## src/rtl/multi_tick_gen_pkg.sv

```systemverilog
// Shared definitions for the multi-channel tick generator: channel state
// encoding, reset defaults and the configuration-select width helper.
package multi_tick_gen_pkg;

    typedef enum logic [1:0] {
        ST_IDLE    = 2'd0,
        ST_RUN     = 2'd1,
        ST_ONESHOT = 2'd2
    } chan_state_e;

    localparam int DEFAULT_PERIOD = 1_000_000;
    localparam int DEFAULT_PW     = 10;

    // A single channel still needs a one-bit select port.
    function automatic int sel_w(input int num_ch);
        if (num_ch > 1) begin
            return $clog2(num_ch);
        end else begin
            return 1;
        end
    endfunction

endpackage

```

## src/rtl/tick_chan.sv

```systemverilog
// One tick channel: period counter, IDLE/RUN/ONESHOT state machine,
// shadow configuration registers and the pulse stretcher.
module tick_chan #(
    parameter int CNT_W          = 24,
    parameter int PW_W           = 4,
    parameter int DEFAULT_PERIOD = multi_tick_gen_pkg::DEFAULT_PERIOD,
    parameter int DEFAULT_PW     = multi_tick_gen_pkg::DEFAULT_PW
) (
    input  logic             clk,
    input  logic             rst,
    input  logic             en,
    input  logic             oneshot,
    input  logic             start,
    input  logic             cfg_we,
    input  logic [CNT_W-1:0] cfg_period,
    input  logic [PW_W-1:0]  cfg_pw,
    output logic             tick,
    output logic             pulse,
    output logic             busy
);
    import multi_tick_gen_pkg::*;

    localparam logic [CNT_W-1:0] CNT_ZERO = {CNT_W{1'b0}};
    localparam logic [CNT_W-1:0] CNT_ONE  = {{(CNT_W-1){1'b0}}, 1'b1};
    localparam logic [PW_W-1:0]  PW_ZERO  = {PW_W{1'b0}};
    localparam logic [PW_W-1:0]  PW_ONE   = {{(PW_W-1){1'b0}}, 1'b1};
    localparam logic [CNT_W-1:0] PER_RST  = CNT_W'(DEFAULT_PERIOD);
    localparam logic [PW_W-1:0]  PW_RST   = PW_W'(DEFAULT_PW);

    chan_state_e      state_r;
    logic [CNT_W-1:0] cnt_r;
    logic [CNT_W-1:0] per_act_r;
    logic [CNT_W-1:0] per_shd_r;
    logic [PW_W-1:0]  pw_act_r;
    logic [PW_W-1:0]  pw_shd_r;
    logic [PW_W-1:0]  pw_cnt_r;
    logic             tick_r;
    logic             pulse_r;
    logic             busy_r;

    logic [CNT_W-1:0] per_nxt_s;
    logic [CNT_W-1:0] per_use_s;
    logic [PW_W-1:0]  pw_nxt_s;
    logic [PW_W-1:0]  pw_use_s;
    logic             go_s;
    logic             restart_s;
    logic             one_mode_s;
    logic [CNT_W-1:0] cnt_eff_s;
    logic [CNT_W-1:0] cnt_nxt_s;
    logic             wrap_s;
    chan_state_e      st_nxt_s;
    logic             pulse_nxt_s;
    logic [PW_W-1:0]  pw_cnt_nxt_s;

    // Shadow bypass: a write landing on a load cycle is taken directly.
    always_comb begin
        per_nxt_s = cfg_we ? cfg_period : per_shd_r;
        pw_nxt_s  = cfg_we ? cfg_pw : pw_shd_r;
        if (state_r == ST_IDLE) begin
            per_use_s = per_nxt_s;
            pw_use_s  = pw_nxt_s;
        end else begin
            per_use_s = per_act_r;
            pw_use_s  = pw_act_r;
        end
    end

    // The cycle that leaves IDLE (or re-arms a one-shot) counts as count 0,
    // so the first tick lands exactly P cycles after en/start.
    always_comb begin
        go_s       = 1'b0;
        restart_s  = 1'b1;
        one_mode_s = 1'b0;
        case (state_r)
            ST_IDLE: begin
                go_s       = en & (~oneshot | start);
                restart_s  = 1'b1;
                one_mode_s = oneshot;
            end
            ST_RUN: begin
                go_s       = en;
                restart_s  = 1'b0;
                one_mode_s = 1'b0;
            end
            ST_ONESHOT: begin
                go_s       = en;
                restart_s  = start;
                one_mode_s = 1'b1;
            end
            default: begin
                go_s       = 1'b0;
                restart_s  = 1'b1;
                one_mode_s = 1'b0;
            end
        endcase
    end

    // Counter step, wrap detection and next state.
    always_comb begin
        cnt_eff_s = restart_s ? CNT_ZERO : cnt_r;
        if (go_s && (per_use_s != CNT_ZERO)) begin
            wrap_s = (cnt_eff_s >= (per_use_s - CNT_ONE));
        end else begin
            wrap_s = 1'b0;
        end
        if (!go_s || wrap_s || (per_use_s == CNT_ZERO)) begin
            cnt_nxt_s = CNT_ZERO;
        end else begin
            cnt_nxt_s = cnt_eff_s + CNT_ONE;
        end
        if (!go_s) begin
            st_nxt_s = ST_IDLE;
        end else if (one_mode_s && wrap_s) begin
            st_nxt_s = ST_IDLE;
        end else if (one_mode_s) begin
            st_nxt_s = ST_ONESHOT;
        end else begin
            st_nxt_s = ST_RUN;
        end
    end

    // Pulse stretcher: each tick reloads the width counter.
    always_comb begin
        if (wrap_s) begin
            if (pw_use_s != PW_ZERO) begin
                pulse_nxt_s  = 1'b1;
                pw_cnt_nxt_s = pw_use_s - PW_ONE;
            end else begin
                pulse_nxt_s  = 1'b0;
                pw_cnt_nxt_s = PW_ZERO;
            end
        end else if (pw_cnt_r != PW_ZERO) begin
            pulse_nxt_s  = 1'b1;
            pw_cnt_nxt_s = pw_cnt_r - PW_ONE;
        end else begin
            pulse_nxt_s  = 1'b0;
            pw_cnt_nxt_s = PW_ZERO;
        end
    end

    // Channel state, configuration and registered outputs.
    always_ff @(posedge clk or posedge rst) begin
        if (rst) begin
            state_r   <= ST_IDLE;
            cnt_r     <= CNT_ZERO;
            per_act_r <= PER_RST;
            per_shd_r <= PER_RST;
            pw_act_r  <= PW_RST;
            pw_shd_r  <= PW_RST;
            pw_cnt_r  <= PW_ZERO;
            tick_r    <= 1'b0;
            pulse_r   <= 1'b0;
            busy_r    <= 1'b0;
        end else begin
            per_shd_r <= per_nxt_s;
            pw_shd_r  <= pw_nxt_s;
            if (!en || (state_r == ST_IDLE) || wrap_s) begin
                per_act_r <= per_nxt_s;
                pw_act_r  <= pw_nxt_s;
            end else begin
                per_act_r <= per_act_r;
                pw_act_r  <= pw_act_r;
            end
            if (!en) begin
                state_r  <= ST_IDLE;
                cnt_r    <= CNT_ZERO;
                pw_cnt_r <= PW_ZERO;
                tick_r   <= 1'b0;
                pulse_r  <= 1'b0;
                busy_r   <= 1'b0;
            end else begin
                state_r  <= st_nxt_s;
                cnt_r    <= cnt_nxt_s;
                pw_cnt_r <= pw_cnt_nxt_s;
                tick_r   <= wrap_s;
                pulse_r  <= pulse_nxt_s;
                busy_r   <= go_s;
            end
        end
    end

    assign tick  = tick_r;
    assign pulse = pulse_r;
    assign busy  = busy_r;

endmodule

```

## src/rtl/multi_tick_gen.sv

```systemverilog
// NUM_CH independent tick channels sharing one configuration write port;
// the top only decodes cfg_sel and replicates tick_chan.
module multi_tick_gen #(
    parameter int NUM_CH         = 4,
    parameter int CNT_W          = 24,
    parameter int PW_W           = 4,
    parameter int DEFAULT_PERIOD = multi_tick_gen_pkg::DEFAULT_PERIOD,
    parameter int DEFAULT_PW     = multi_tick_gen_pkg::DEFAULT_PW
) (
    input  logic                                          clk,
    input  logic                                          rst,
    input  logic [NUM_CH-1:0]                             en,
    input  logic [NUM_CH-1:0]                             oneshot,
    input  logic [NUM_CH-1:0]                             start,
    input  logic                                          cfg_we,
    input  logic [multi_tick_gen_pkg::sel_w(NUM_CH)-1:0]  cfg_sel,
    input  logic [CNT_W-1:0]                              cfg_period,
    input  logic [PW_W-1:0]                               cfg_pw,
    output logic [NUM_CH-1:0]                             tick,
    output logic [NUM_CH-1:0]                             pulse,
    output logic [NUM_CH-1:0]                             busy
);
    import multi_tick_gen_pkg::*;

    localparam int SEL_W = sel_w(NUM_CH);

    logic [NUM_CH-1:0] chan_we_s;
    logic [31:0]       sel_ext_s;

    // Select values beyond the last channel match nothing and are dropped.
    always_comb begin
        sel_ext_s = {{(32-SEL_W){1'b0}}, cfg_sel};
        chan_we_s = {NUM_CH{1'b0}};
        for (int i = 0; i < NUM_CH; i++) begin
            if (cfg_we && (sel_ext_s == 32'(i))) begin
                chan_we_s[i] = 1'b1;
            end else begin
                chan_we_s[i] = 1'b0;
            end
        end
    end

    for (genvar g = 0; g < NUM_CH; g++) begin : g_chan
        tick_chan #(
            .CNT_W          (CNT_W),
            .PW_W           (PW_W),
            .DEFAULT_PERIOD (DEFAULT_PERIOD),
            .DEFAULT_PW     (DEFAULT_PW)
        ) u_chan (
            .clk        (clk),
            .rst        (rst),
            .en         (en[g]),
            .oneshot    (oneshot[g]),
            .start      (start[g]),
            .cfg_we     (chan_we_s[g]),
            .cfg_period (cfg_period),
            .cfg_pw     (cfg_pw),
            .tick       (tick[g]),
            .pulse      (pulse[g]),
            .busy       (busy[g])
        );
    end

endmodule

```

## config.mk

```make
export PLATFORM = ihp-sg13g2
export DESIGN_NAME = multi_tick_gen
export DESIGN_NICKNAME = d
export VERILOG_FILES = /design/src/rtl/multi_tick_gen_pkg.sv /design/src/rtl/tick_chan.sv /design/src/rtl/multi_tick_gen.sv
export SDC_FILE = /design/constraint.sdc
export NUM_CORES = 1
export LEC_CHECK = 0
export ABC_CLOCK_PERIOD_IN_PS = 8500
export BUFFER_PORTS_ARGS = -buffer_cell sg13g2_buf_2
export CORE_AREA = 30 30 310 313
export CTS_BUF_LIST = sg13g2_buf_16
export DETAILED_ROUTE_END_ITERATION = 16
export DIE_AREA = 0 0 340 343
export PLACE_DENSITY = 0.74
export SETUP_SLACK_MARGIN = 0.3
export SYNTH_ARGS = -nofsm -noshare
export SYNTH_HDL_FRONTEND = slang
export SYNTH_SLANG_ARGS = --single-unit
```

## constraint.sdc

```tcl
create_clock -name clk -period 8.5 [get_ports clk]
set_input_delay 1.7 -clock clk [delete_from_list [all_inputs] [get_ports clk]]
set_output_delay 1.7 -clock clk [all_outputs]
set_load 0.1 [all_outputs]
```

# After elaboration in Yosys (flattened, before gate mapping)
# Index checks and enable logic that the tools add are counted.
# W data, S select, Z words.
[op_classes]
n_addsub = 16
order_cmp = 4
n_eq_ne = 11
mux = 104
n_bitwise = 12
reduce_logical = 61
[ops]
columns = ["cell", "n"]
rows = [
  ["$mux W24", 20],
  ["$add A24 B1 Y24 const B", 4],
  ["$ge A24 B24 Y1", 4],
  ["$logic_not A24 Y1", 4],
  ["$mux W4", 24],
  ["$reduce_bool A24 Y1", 4],
  ["$sub A24 B1 Y24 const B", 4],
  ["$mux W1", 32],
  ["$mux W2", 16],
  ["$reduce_bool A4 Y1", 8],
  ["$sub A4 B1 Y4 const B", 8],
  ["$pmux W1 S2", 12],
  ["$logic_or A1 B1 Y1", 16],
  ["$eq A2 B2 Y1 const B", 6],
  ["$logic_and A1 B1 Y1", 12],
  ["$eq A2 B1 Y1 const B", 5],
  ["$logic_not A2 Y1", 5],
  ["$logic_not A1 Y1", 8],
  ["$reduce_or A2 Y1", 4],
  ["$and A1 B1 Y1", 4],
  ["$not A1 Y1", 4],
  ["$or A1 B1 Y1", 4],
]
[totals]
regBits = 356
in_bits = 45
out_inout_bits = 12
wordCells = 248

# Depth between registers and ports, before layout
# Gate-level depths: netlist (run 1).
[logic_depth]
ltp_word = 12
mapped_depth = 24
ltp_nobuf = 13

# By module
# Synthesis (run 1) repeated with hierarchy kept, for this count alone.
[unflattened]
cells_unflattened = 2473
area_unflattened_um2 = 41469.0
[modules_own_cells]
columns = ["module", "instances", "cells_per_inst", "area_per_inst_um2", "seq_area_each_um2"]
rows = [
  ["tick_chan (g_chan[1].u_chan ...)", 3, 625, 10447.1, 4360.0],
  ["tick_chan (g_chan[0].u_chan)", 1, 592, 10066.1, 4360.0],
  ["multi_tick_gen", 1, 6, 61.7, 0.0],
]

# Worst setup path after synthesis (run 1)
# OpenSTA, ideal clock, no wires.
[synth_path]
path_kind = "input-to-reg"
start = "input port cfg_we"
end = "register g_chan[3].u_chan.per_act_r[9]"
setup_time_ns = 0.122
arrival_ns = 4.103
t_required_ns = 8.378
setup_slack_ns = 4.275
cell_stages = 20
path_buffers = 7
cell_sequence = "buf_16 and3_2 buf_8 mux2_1 buf_4 a221oi_1 nand3_1 buf_4 nor4_2 and2_1 buf_2 a221oi_1 a221oi_1 a21o_1 or2_1 a21o_1 and4_2 buf_16 buf_16 mux2_1"
[synth_between]
elab_chain_cells = 8
elab_cells_between_ends = 10
cone_classes = "add/sub: 1; order compare: 1; mux: 4; reduce/logical: 4"
[synth_rtl]
columns = ["item", "line", "text"]
rows = [
  ["start: declaration", "multi_tick_gen.sv:15", "input logic cfg_we,"],
  ["$logic_and A1 B1 Y1 *", "multi_tick_gen.sv:35", "if (cfg_we && (sel_ext_s == 32'(i))) begin"],
  ["$mux W1 *", "multi_tick_gen.sv:35", ""],
  ["$mux W24 *", "tick_chan.sv:57", "per_nxt_s = cfg_we ? cfg_period : per_shd_r;"],
  ["via g_chan[3].u_chan.per_nxt_s[5]", "tick_chan.sv:41", "logic [CNT_W-1:0] per_nxt_s;"],
  ["$mux W24 *", "tick_chan.sv:59", "if (state_r == ST_IDLE) begin"],
  ["$sub A24 B1 Y24 / $reduce_bool A24 Y1 (equally long branches)", "tick_chan.sv:102, tick_chan.sv:101", ""],
  ["$ge A24 B24 Y1 / $logic_and A1 B1 Y1 (equally long branches)", "tick_chan.sv:102, tick_chan.sv:101", ""],
  ["$mux W1 *", "tick_chan.sv:101", "if (go_s && (per_use_s != CNT_ZERO)) begin"],
  ["$logic_or A1 B1 Y1 *", "tick_chan.sv:157", "if (!en || (state_r == ST_IDLE) || wrap_s) begin"],
  ["end signal: assignment", "tick_chan.sv:158", "per_act_r <= per_nxt_s;"],
  ["end signal: assignment", "tick_chan.sv:161", "per_act_r <= per_act_r;"],
  ["end: declaration", "tick_chan.sv:32", "logic [CNT_W-1:0] per_act_r;"],
]
# Mark *: on every way through the listed nets, which the timed path passes. The rest lies on a longest branch.
# A chain may end at the register's enable or synchronous reset.

# Worst setup path in the final report (run 1)
[layout_path]
start = "input port cfg_sel[1] in the netlist's numbering"
end = "register g_chan[1].u_chan.per_act_r[2]"
[layout_between]
elab_chain_cells = 9
elab_cells_between_ends = 11
cone_classes = "add/sub: 1; order compare: 1; eq/ne: 1; mux: 4; reduce/logical: 4"
[layout_rtl]
columns = ["item", "line", "text"]
rows = [
  ["start: declaration", "multi_tick_gen.sv:16", "input logic [multi_tick_gen_pkg::sel_w(NUM_CH)-1:0] cfg_sel,"],
  ["$eq A2 B1 Y1 *", "multi_tick_gen.sv:35", ""],
  ["$logic_and A1 B1 Y1 *", "multi_tick_gen.sv:35", ""],
  ["$mux W1 *", "multi_tick_gen.sv:35", ""],
  ["$mux W24 *", "tick_chan.sv:57", ""],
  ["$mux W24", "tick_chan.sv:59", ""],
  ["$sub A24 B1 Y24 / $reduce_bool A24 Y1 (equally long branches)", "tick_chan.sv:102, tick_chan.sv:101", ""],
  ["$ge A24 B24 Y1 / $logic_and A1 B1 Y1 (equally long branches)", "tick_chan.sv:102, tick_chan.sv:101", ""],
  ["$mux W1", "tick_chan.sv:101", ""],
  ["$logic_or A1 B1 Y1", "tick_chan.sv:157", ""],
  ["end signal: assignment", "tick_chan.sv:158", ""],
  ["end signal: assignment", "tick_chan.sv:161", ""],
  ["end: declaration", "tick_chan.sv:32", ""],
]
# Every way passes the cells marked *; elsewhere a longest branch is shown, timed or not.

==> results.cfg, run 1 <==
[synthesis]
syn_inst = 2763
syn_area_per_cell_sq_um = 15.75
ys.flop_type = dfrbpq_1
syn_area_sq_um = 43530
yosys_warnings = 1
yosysTopAreaCellShare = 0.4007
synth_fp_nets = 2808
synth_cell_types = 41
synth-seq-cells = 356
ys_seq_area_frac = 0.4007
yosysTopAreaCell = dfrbpq_1
synth_area_leaders = dfrbpq_1, mux2_1, buf_1

[critical_path]
startpoint = cfg_sel[1]
end_kind = flip-flop
cp_top_family = simple AND/OR/NAND/NOR gates
cpPeakStageDelay_ns = 0.48
crit_buf_inv = 5
worstPathMaxFanout = 8
critPathRequiredTime_ns = 8.66
crit_chain = buf_2 -> nand3b_1 -> buf_1 -> buf_1 -> mux2_1 -> o21ai_1 -> nand4_1 -> nor2_1 -> mux2_1 -> nor3_1 -> a221oi_1 -> a221oi_1 -> a21o_1 -> a21oi_2 -> nor3_1 -> buf_1 -> buf_1 -> mux2_1
worst-setup-path-type = in2reg
timing.rr.start = g_chan[1].u_chan.state_r[0]
cp.arrival_ns = 6.18
worst_setup_path_start_kind = input port
crit_path_top_delay_cell = nand4_1
crit_top_cell = buf_1

[sta]
drv_slew = 0
drv_fanout = 0
hold_violations = 0
rsz0062_at_grt = false
setup_viol = 0
final.setup_skew_ns = 0.01376
worstMarginPinSlew_ns = 0.6458
setup-tns-final_ns = 0
period_share = 0.7079
fin_crit_ns = 6.017
max_freq_ghz = 0.1662
max_slew_margin = 0.7424

[job]
drv_cap = 0

[routing]
top_layer = Metal5
vias = 19384
first_iter_violations = 1039
wl_per_cell_um = 30.89
finalWirelength_mm = 83.33
wl_metal4_mm = 3.767
via_per_inst = 7.185
postRouteAntennaNets = 0
metal3_length_mm = 36.69
metal2_length_mm = 42.83
dr.pass1.iters = 5
drcViolationCount = 0

[pwr]
peakVddDrop_v = 0.001586
p_per_area_nw_per_um2 = 113.8
p_leak_uw = 2.376

[finish]
stdcell_count = 2698
area_growth_pct = 1.876
drive_gt1_frac = 0.05411
final_nets = 2741
final_cell_area_sq_um = 44350
num_antenna_cells = 0

[run_status]
status = complete, no violations

[global_routing]
grt_use_total = 0.09087
overflow = 0
grt_max_degree = 9
grt_pass1_wl_mm = 129.9
antenna_found_initial = 0
grt_pass1_vias = 19396

[cts]
htree_levels = 3
holdBufCountCts = 0
cts.clk_slew.worst_paths_ns = 0.03
cts_tree = built
postCtsSetupBuffers = 0
ctsRootBufferMaster = buf_16
insertion_delay_ns = 0.28
cts_buffers = 54
cts_resized = 0
clock_path_buffers = 3
clock_sinks = 356

[hold_path]
hold_start = g_chan[0].u_chan.per_shd_r[18]
worst_hold_path_type = reg2reg

[placed_design]
dp_hpwl_mm = 64.51
portBuffers = 56
dp_cells = 2640
postPlaceCellArea_sq_um = 41750
gp_congestion = 0.4871

[floorplanning]
fp.dieArea_sq_um = 116600
start_util = 0.5570
die_w_um = 340
coreArea_sq_um = 78140
taps = 0
die_h_um = 343
num_io_pins = 57
core.rowCount = 74
layout by cell type (no fill, tap or decap), drive strengths merged:
cell type / n
dfrbpq: 356
buf: 320
mux2: 287
nand2: 198
o21ai: 148
nor2: 138
and2: 137
a21oi: 136
nor3: 99
nand3: 93
inv: 90
xnor2: 84
nand2b: 72
nand4: 68
a221oi: 65
a21o: 61
nor4: 58
a22oi: 53
xor2: 46
or2: 40
nor2b: 35
and3: 27
nand3b: 22
or3: 22
and4: 22
or4: 21
worst paths after layout:
path	slack, ns	depth (start not counted)	to
max in group asynchronous	4.89	9	g_chan[2].u_chan.cnt_r[19]
setup / recovery	2.48	18	g_chan[1].u_chan.per_act_r[2]
hold / removal	0.30	2	g_chan[0].u_chan.per_shd_r[18]
setup reg to reg	4.20	19	g_chan[1].u_chan.per_act_r[2]
hold reg to reg	0.30	2	g_chan[0].u_chan.per_shd_r[18]
min in group asynchronous	1.80	2	g_chan[1].u_chan.pw_cnt_r[3]
power breakdown:
group / total (uW) / internal, uW / switching [uW]
clock network: 1490 / 976 / 511
logic: 916 / 373 / 543
registers: 2640 / 2550 / 85.3
worst reg2reg max path, delay by kind of cell, from the launching register on:
| kind | cells | stage delay, ns |
|---|---|---|
| buffers and inverters | 7 | 1.44 |
| AOI/OAI and AO/OA | 3 | 0.29 |
| muxes | 3 | 0.68 |
| and+or+nand+nor | 6 | 1.53 |
| DFF | 1 | 0.22 |
layout make-up:
cell class	count	area (sq um)
Clock buffer	57	2586
Clock inverter	1	10.89
Fill cell	4112	33800
Inverter	89	486.3
Multi-Input combinational cell	1932	21810
Sequential cell	356	17440
Timing Repair Buffer	263	2010
logic make-up (layout without fill, tap and decap cells):
kind of cell | after synthesis | in the layout | synth area share
AO/OA/AOI/OAI | 463 | 463 | 0.1130
flip-flops | 356 | 356 | 0.4007
multiplexers | 287 | 287 | 0.1197
AND/OR/NAND/NOR | 1052 | 1052 | 0.2251
XOR/XNOR | 130 | 130 | 0.04335
buffers and inverters | 475 | 410 | 0.09825
through the flow:
step | utilization | hold WS, ns | power (uW) | setup WS [ns]
floorplan | - | 0.2787 | 3451 | 0.5982
global placement | 0.5343 | 0.2896 | 3516 | 2.555
detailed placement | 0.5343 | 0.2958 | 3552 | 2.325
CTS | 0.5675 | 0.3040 | 5031 | 2.647
global route | 0.5675 | 0.3242 | 5202 | 2.203
finish | 0.5675 | 0.3005 | 5045 | 2.483
synth_stat cells (2+ instances only):
| master | instances |
|---|---|
| a22oi_1 | 53 |
| mux2_1 | 286 |
| nor3_2 | 4 |
| or2_1 | 40 |
| buf_8 | 29 |
| nand3_1 | 93 |
| nand4_1 | 68 |
| inv_1 | 88 |
| or4_1 | 21 |
| nor2_2 | 2 |
| nor4_1 | 50 |
| buf_1 | 239 |
| a21oi_2 | 9 |
| a221oi_1 | 65 |
| and3_1 | 25 |
| nor4_2 | 8 |
| nand2b_1 | 71 |
| nand2_1 | 196 |
| o21ai_1 | 148 |
| xnor2_1 | 84 |
| nand3b_1 | 22 |
| nor2b_1 | 34 |
| buf_4 | 22 |
| dfrbpq_1 | 356 |
| xor2_1 | 46 |
| nand2_2 | 2 |
| a21oi_1 | 127 |
| and4_1 | 21 |
| and2_1 | 137 |
| nor2_1 | 136 |
| nor3_1 | 95 |
| or3_1 | 22 |
| buf_2 | 91 |
| and3_2 | 2 |
| buf_16 | 5 |
| a21o_1 | 61 |
state kept, by name (all words and copies together), names as in the netlist:
register and flops:
g_chan.u_chan.pw_shd_r 16, g_chan.u_chan.per_act_r 96, g_chan.u_chan.pulse 4, g_chan.u_chan.pw_act_r 16, g_chan.u_chan.busy 4, g_chan.u_chan.tick 4, g_chan.u_chan.cnt_r 96, g_chan.u_chan.per_shd_r 96
g_chan.u_chan.pw_cnt_r 16, g_chan.u_chan.state_r 8
layer usage:
layer | vias up | track usage
Metal5 | - | 0
Metal4 | 4 | 0.005058
Metal3 | 585 | 0.1427
Metal2 | 9141 | 0.2247
Metal1 | 9654 | -
(Power assumes the default switching activity.)
==> inputs of run 2 (changes only) <==
Settings changed: ABC_CLOCK_PERIOD_IN_PS 8500 to 6050.
Clock period 8.5 ns to 6.05 ns, I/O delays scaled along.
==> run 2 against run 1 <==
Count of clock-buffer cells in the layout is the same. Core utilization is essentially flat. Clock power grew 40%. Power grew 40%. First-iteration DRC count grew 20%. Cell area is essentially flat. Sequential power grew 41%. Clock skew shrank 0.0043 ns. Hold slack gained 0.011 ns. Global-route usage is essentially flat. Largest cell class unchanged.
==> results.cfg, run 2 (synthesis gave the netlist of run 1 again) <==
[run_status]
status = complete, no violations

[finish]
regArea_sq_um = 17440
drive_gt1_frac = 0.05477
area_growth_pct = 1.963
multi_input_area_sq_um = 21810
layout_commonest_cell = dfrbpq_1
final_nets = 2745
mostFrequentLayoutCells = dfrbpq_1, mux2_1, buf_1, nand2_1, o21ai_1
top_regs = g_chan.u_chan.cnt_r: 96 flops, g_chan.u_chan.per_act_r: 96 flops, g_chan.u_chan.per_shd_r: 96 flops
fillers = 4106

[routing]
dr.pass1.iters = 5
finalWirelength_mm = 83.23
metal3_length_mm = 36.29
first_iter_violations = 1248
vias = 19453
postRouteAntennaNets = 0
wl_per_cell_um = 30.79
wl_metal4_mm = 4.563
metal2_length_mm = 42.24
drcViolationCount = 0
via_per_inst = 7.197

[sta]
hold_violations = 0
worstMarginPinSlew_ns = 0.6507
period_share = 0.8145
final.setup_skew_ns = 0.009512
drv_fanout = 0
setup_viol = 0
rsz0062_at_grt = false
max_slew_margin = 0.7405
fin_crit_ns = 4.928
drv_slew = 0
setup-tns-final_ns = 0
max_freq_ghz = 0.2029

[floorplanning]
coreArea_sq_um = 78140
start_util = 0.5570
fp.dieArea_sq_um = 116600
num_io_pins = 57
core.rowCount = 74
taps = 0
die_h_um = 343
die_w_um = 340

[pwr]
p_comb_frac = 0.182
peakVddDrop_v = 0.004363
power_switching_uw = 1594
internal-power_uw = 5484
seqPwrFrac = 0.524
p_per_area_nw_per_um2 = 159.5
p_clk_frac = 0.294
p_leak_uw = 2.375
power.total_uw = 7080
swShare = 0.2251

[cts]
holdBufCountCts = 0
cts_tree = built
htree_levels = 3
cts_buffers = 54
postCtsSetupBuffers = 0
clock_sinks = 356
cts_resized = 0
clock_path_buffers = 3
insertion_delay_ns = 0.28
ctsRootBufferMaster = buf_16
cts.clk_slew.worst_paths_ns = 0.02

[global_routing]
grt_pass1_vias = 19383
grt_use_total = 0.09135
antenna_found_initial = 0
overflow = 0
grt_max_degree = 9
grt_pass1_wl_mm = 131.0

[critical_path]
cp.arrival_ns = 5.09
critPathRequiredTime_ns = 6.21
worst-setup-path-type = in2reg
worstPathMaxFanout = 8
crit_chain = buf_2 -> nor2b_2 -> nand2_2 -> buf_1 -> buf_1 -> a221oi_1 -> nor2b_1 -> and3_1 -> nand4_1 -> a221oi_1 -> nor4_1 -> and2_1 -> nand3_1 -> a221oi_1 -> buf_1 -> buf_1 -> and2_1
reg2regPathDepth = 19
end_kind = flip-flop
crit_top_cell = buf_1
cpPeakStageDelay_ns = 0.57
crit_path_top_delay_cell = a221oi_1
worst_setup_path_start_kind = input port

[placed_design]
dp_hpwl_mm = 64.88
portBuffers = 56
gp_congestion = 0.4813

[hold_path]
worst_hold_path_type = reg2reg
hold_depth = 2

[job]
drv_cap = 0
==> run 2: cell count changes in the layout (fill, tap and decap cells not counted), sizes merged <==
cell and delta:
buf +4, antennanp +1
==> run 2: stage by stage <==
stage	instances	hold slack, ns	cell area, sq um	util	worst slack [ns]
after floorplan	2763	0.2787	43530	-	1.609
after global placement	2644	0.2904	41780	0.5347	1.087
after detailed placement	2644	0.2986	41780	0.5347	0.8726
after CTS	2702	0.3052	44380	0.5679	1.199
after global routing	2702	0.3220	44380	0.5679	0.8504
final	2703	0.3118	44380	0.5680	1.122
==> run 2: area by class of cell <==
cell class | instances | area share
clock buffer | 57 | 0.05825
multi-input combinational | 1932 | 0.4915
antenna | 1 | 0.0001226
timing repair buffer | 267 | 0.04599
inverter | 89 | 0.01100
sequential | 356 | 0.3929
clock inverter | 1 | 0.0002453
==> run 2: critical path: cells and delay by family <==
kind	cells	cell delay (ns)
AND/OR/NAND/NOR	9	1.85
buffers and inverters	5	0.82
AO/OA/AOI/OAI	3	1.22
==> run 2: power groups by stage <==
| stage | Clock (uW) | Sequential, uW | Combinational [uW] |
|---|---|---|---|
| floorplan | 0 | 3710 | 1100 |
| global placement | 0 | 3720 | 1230 |
| detailed placement | 0 | 3730 | 1260 |
| CTS | 2090 | 3710 | 1270 |
| global route | 2170 | 3730 | 1410 |
| finish | 2080 | 3710 | 1290 |
==> run 2: layer usage <==
metal / vias up / global-route usage / share of wire
Metal1: 9671 / - / -
Metal2: 9104 / 0.2267 / 0.51
Metal3: 658 / 0.1417 / 0.44
Metal4: 20 / 0.006514 / 0.055
Metal5: - / 0 / 0.0016
==> run 2: path summary, 6_finish.rpt <==
kind | from | to | slack [ns]
min in group asynchronous | rst | g_chan[1].u_chan.pw_cnt_r[2] | 1.36
setup reg to reg | g_chan[0].u_chan.state_r[0] | g_chan[0].u_chan.cnt_r[18] | 1.74
setup / recovery | cfg_we | g_chan[0].u_chan.cnt_r[18] | 1.12
max in group asynchronous | rst | g_chan[0].u_chan.cnt_r[2] | 3.35
hold / removal | g_chan[0].u_chan.per_shd_r[13] | g_chan[0].u_chan.per_shd_r[13] | 0.31
hold reg to reg | g_chan[0].u_chan.per_shd_r[13] | g_chan[0].u_chan.per_shd_r[13] | 0.31
==> inputs of run 3 (changes only) <==
Settings changed: ABC_CLOCK_PERIOD_IN_PS 6050 to 4550.
Clock period 6.05 ns to 4.55 ns, I/O delays scaled along.
==> run 3 against run 2 <==
Via count is 1.7% higher. Sequential power increased by 33%. Clock power increased by 32%. Power rose by 33%. Global-route usage down 0.083 points. Die area stayed put. Final cell count rose by 1.6%. Sequential share of layout area down 0.30 points. Sequential cell count unchanged. Worst setup slack got worse by 0.69 ns. Non-clock buffer count up 44. Critical path type unchanged. Critical endpoint is now g_chan[3].u_chan.per_act_r[0]. Highest routed layer unchanged.
==> results.cfg, run 3 (synthesis gave the netlist of run 1 again) <==
[finish]
layout_commonest_cell = dfrbpq_1
num_antenna_cells = 0
mostFrequentLayoutCells = dfrbpq_1, mux2_1, buf_1, nand2_1, o21ai_1
area_growth_pct = 2.751
final_nets = 2789
top_regs = g_chan.u_chan.cnt_r: 96 flops, g_chan.u_chan.per_act_r: 96 flops, g_chan.u_chan.per_shd_r: 96 flops
fillers = 4063
drive_gt1_frac = 0.05754

[routing]
finalWirelength_mm = 83.47
dr.pass1.iters = 5
via_per_inst = 7.205
wl_per_cell_um = 30.40
vias = 19785
postRouteAntennaNets = 0
drcViolationCount = 0
first_iter_violations = 1367

[sta]
setup-tns-final_ns = 0
setup_viol = 0
max_slew_margin = 0.7924
period_share = 0.9041
worstMarginPinSlew_ns = 0.5205
drv_fanout = 0
hold_violations = 0
fin_crit_ns = 4.114
drv_slew = 0
max_freq_ghz = 0.2431
hold_slack_ns = 0.3050
rsz0062_at_grt = false
final.setup_skew_ns = 0.006999

[critical_path]
crit_end = g_chan[3].u_chan.per_act_r[0]
reg2reg_slack_ns = 0.85
crit_cells = 16
cp_top_family = simple AND/OR/NAND/NOR gates
cpPeakStageDelay_ns = 0.33
worst-setup-path-type = in2reg
rr_endpoint = g_chan[3].u_chan.per_act_r[0]
critPathRequiredTime_ns = 4.71
timing.rr.start = g_chan[3].u_chan.state_r[0]
end_kind = flip-flop
crit_chain = buf_2 -> and3_2 -> buf_1 -> mux2_1 -> a21oi_1 -> nand3_1 -> nor4_2 -> and2_1 -> a221oi_1 -> a221oi_1 -> a21o_1 -> or2_1 -> a21o_1 -> and4_2 -> buf_1 -> mux2_1
crit_buf_inv = 3
worst_setup_path_start_kind = input port
crit_path_top_delay_cell = nor4_2
reg2regPathDepth = 17
worstPathMaxFanout = 8
startpoint = cfg_sel[1]
cp.arrival_ns = 4.27

[hold_path]
hold_start = g_chan[0].u_chan.per_shd_r[9]
worst_hold_path_type = reg2reg
hold_depth = 2

[pwr]
p_leak_uw = 2.364
peakVddDrop_v = 0.01146
p_per_area_nw_per_um2 = 210.5

[run_status]
status = complete, no violations

[placed_design]
gp_congestion = 0.4771
dp_hpwl_mm = 64.88
portBuffers = 56

[floorplanning]
die_w_um = 340
coreArea_sq_um = 78140
die_h_um = 343
taps = 0
num_io_pins = 57
fp.dieArea_sq_um = 116600
core.rowCount = 74
start_util = 0.5570

[cts]
insertion_delay_ns = 0.28
cts_tree = built
htree_levels = 3
cts_buffers = 54
cts.clk_slew.worst_paths_ns = 0.03
cts_resized = 0
ctsRootBufferMaster = buf_16
clock_sinks = 356
clock_path_buffers = 3

[global_routing]
antenna_found_initial = 0
grt_pass1_vias = 19274
grt_max_degree = 9
grt_pass1_wl_mm = 129.5
grt_use_total = 0.09052
overflow = 0

[job]
drv_cap = 0
-- run 3: power by group --
part           switching, uW  internal, uW
Combinational           1030           708
Clock                    929          1820
Sequential               158          4770
Total                   2110          7300
-- run 3: routing by layer --
metal,vias up,routed length [um],GRT usage
Metal1,9750,-,-
Metal2,9374,43260,0.2287
Metal3,651,36260,0.1398
Metal4,10,3881,0.003239
Metal5,-,65,0
-- run 3: per-stage QoR --
stage / utilization / instances / cell area, sq um / power, uW / setup WS [ns]
2_1_floorplan: - / 2763 / 43530 / 6394 / 0.4091
3_3_place_gp: 0.5377 / 2675 / 42020 / 6589 / 0.1028
3_5_place_dp: 0.5377 / 2675 / 42020 / 6644 / 0.04903
4_1_cts: 0.5710 / 2733 / 44620 / 9394 / 0.3618
5_1_grt: 0.5724 / 2746 / 44730 / 9711 / 0.3314
6_report: 0.5724 / 2746 / 44730 / 9417 / 0.4364
-- run 3: worst min path at each step --
| stage | slack, ns | end |
|---|---|---|
| floorplan | 0.28 | g_chan[0].u_chan.per_shd_r[13] |
| global route | 0.32 | g_chan[2].u_chan.per_act_r[2] |
| global placement | 0.29 | g_chan[0].u_chan.per_shd_r[13] |
| detailed placement | 0.30 | g_chan[0].u_chan.per_shd_r[9] |
| CTS | 0.30 | g_chan[0].u_chan.per_shd_r[9] |
| finish | 0.31 | g_chan[0].u_chan.per_shd_r[9] |
-- run 3: repair_timing --
action	4_1_cts	5_1_grt
hold endpoints to repair	0	0
endpoints found under the setup margin	0	62
hold buffers	0	0
setup buffers	0	13
-- run 3: layout make-up --
cell class | instances | area [sq um] | share of cell area
clock buffers | 57 | 2586 | 0.05781
repair buffers | 311 | 2390 | 0.05343
clock inverters | 1 | 10.89 | 0.0002434
flip-flops and latches | 356 | 17440 | 0.3899
inverters | 89 | 488.1 | 0.01091
multi-input cells | 1932 | 21810 | 0.4877
-- run 3: worst register-to-register path, delay by kind of cell, from the launching register on --
family | cells | stage delay, ns
simple gates | 8 | 1.66
buf+inv | 4 | 0.87
compound gates | 4 | 0.60
flops | 1 | 0.23
mux | 1 | 0.22
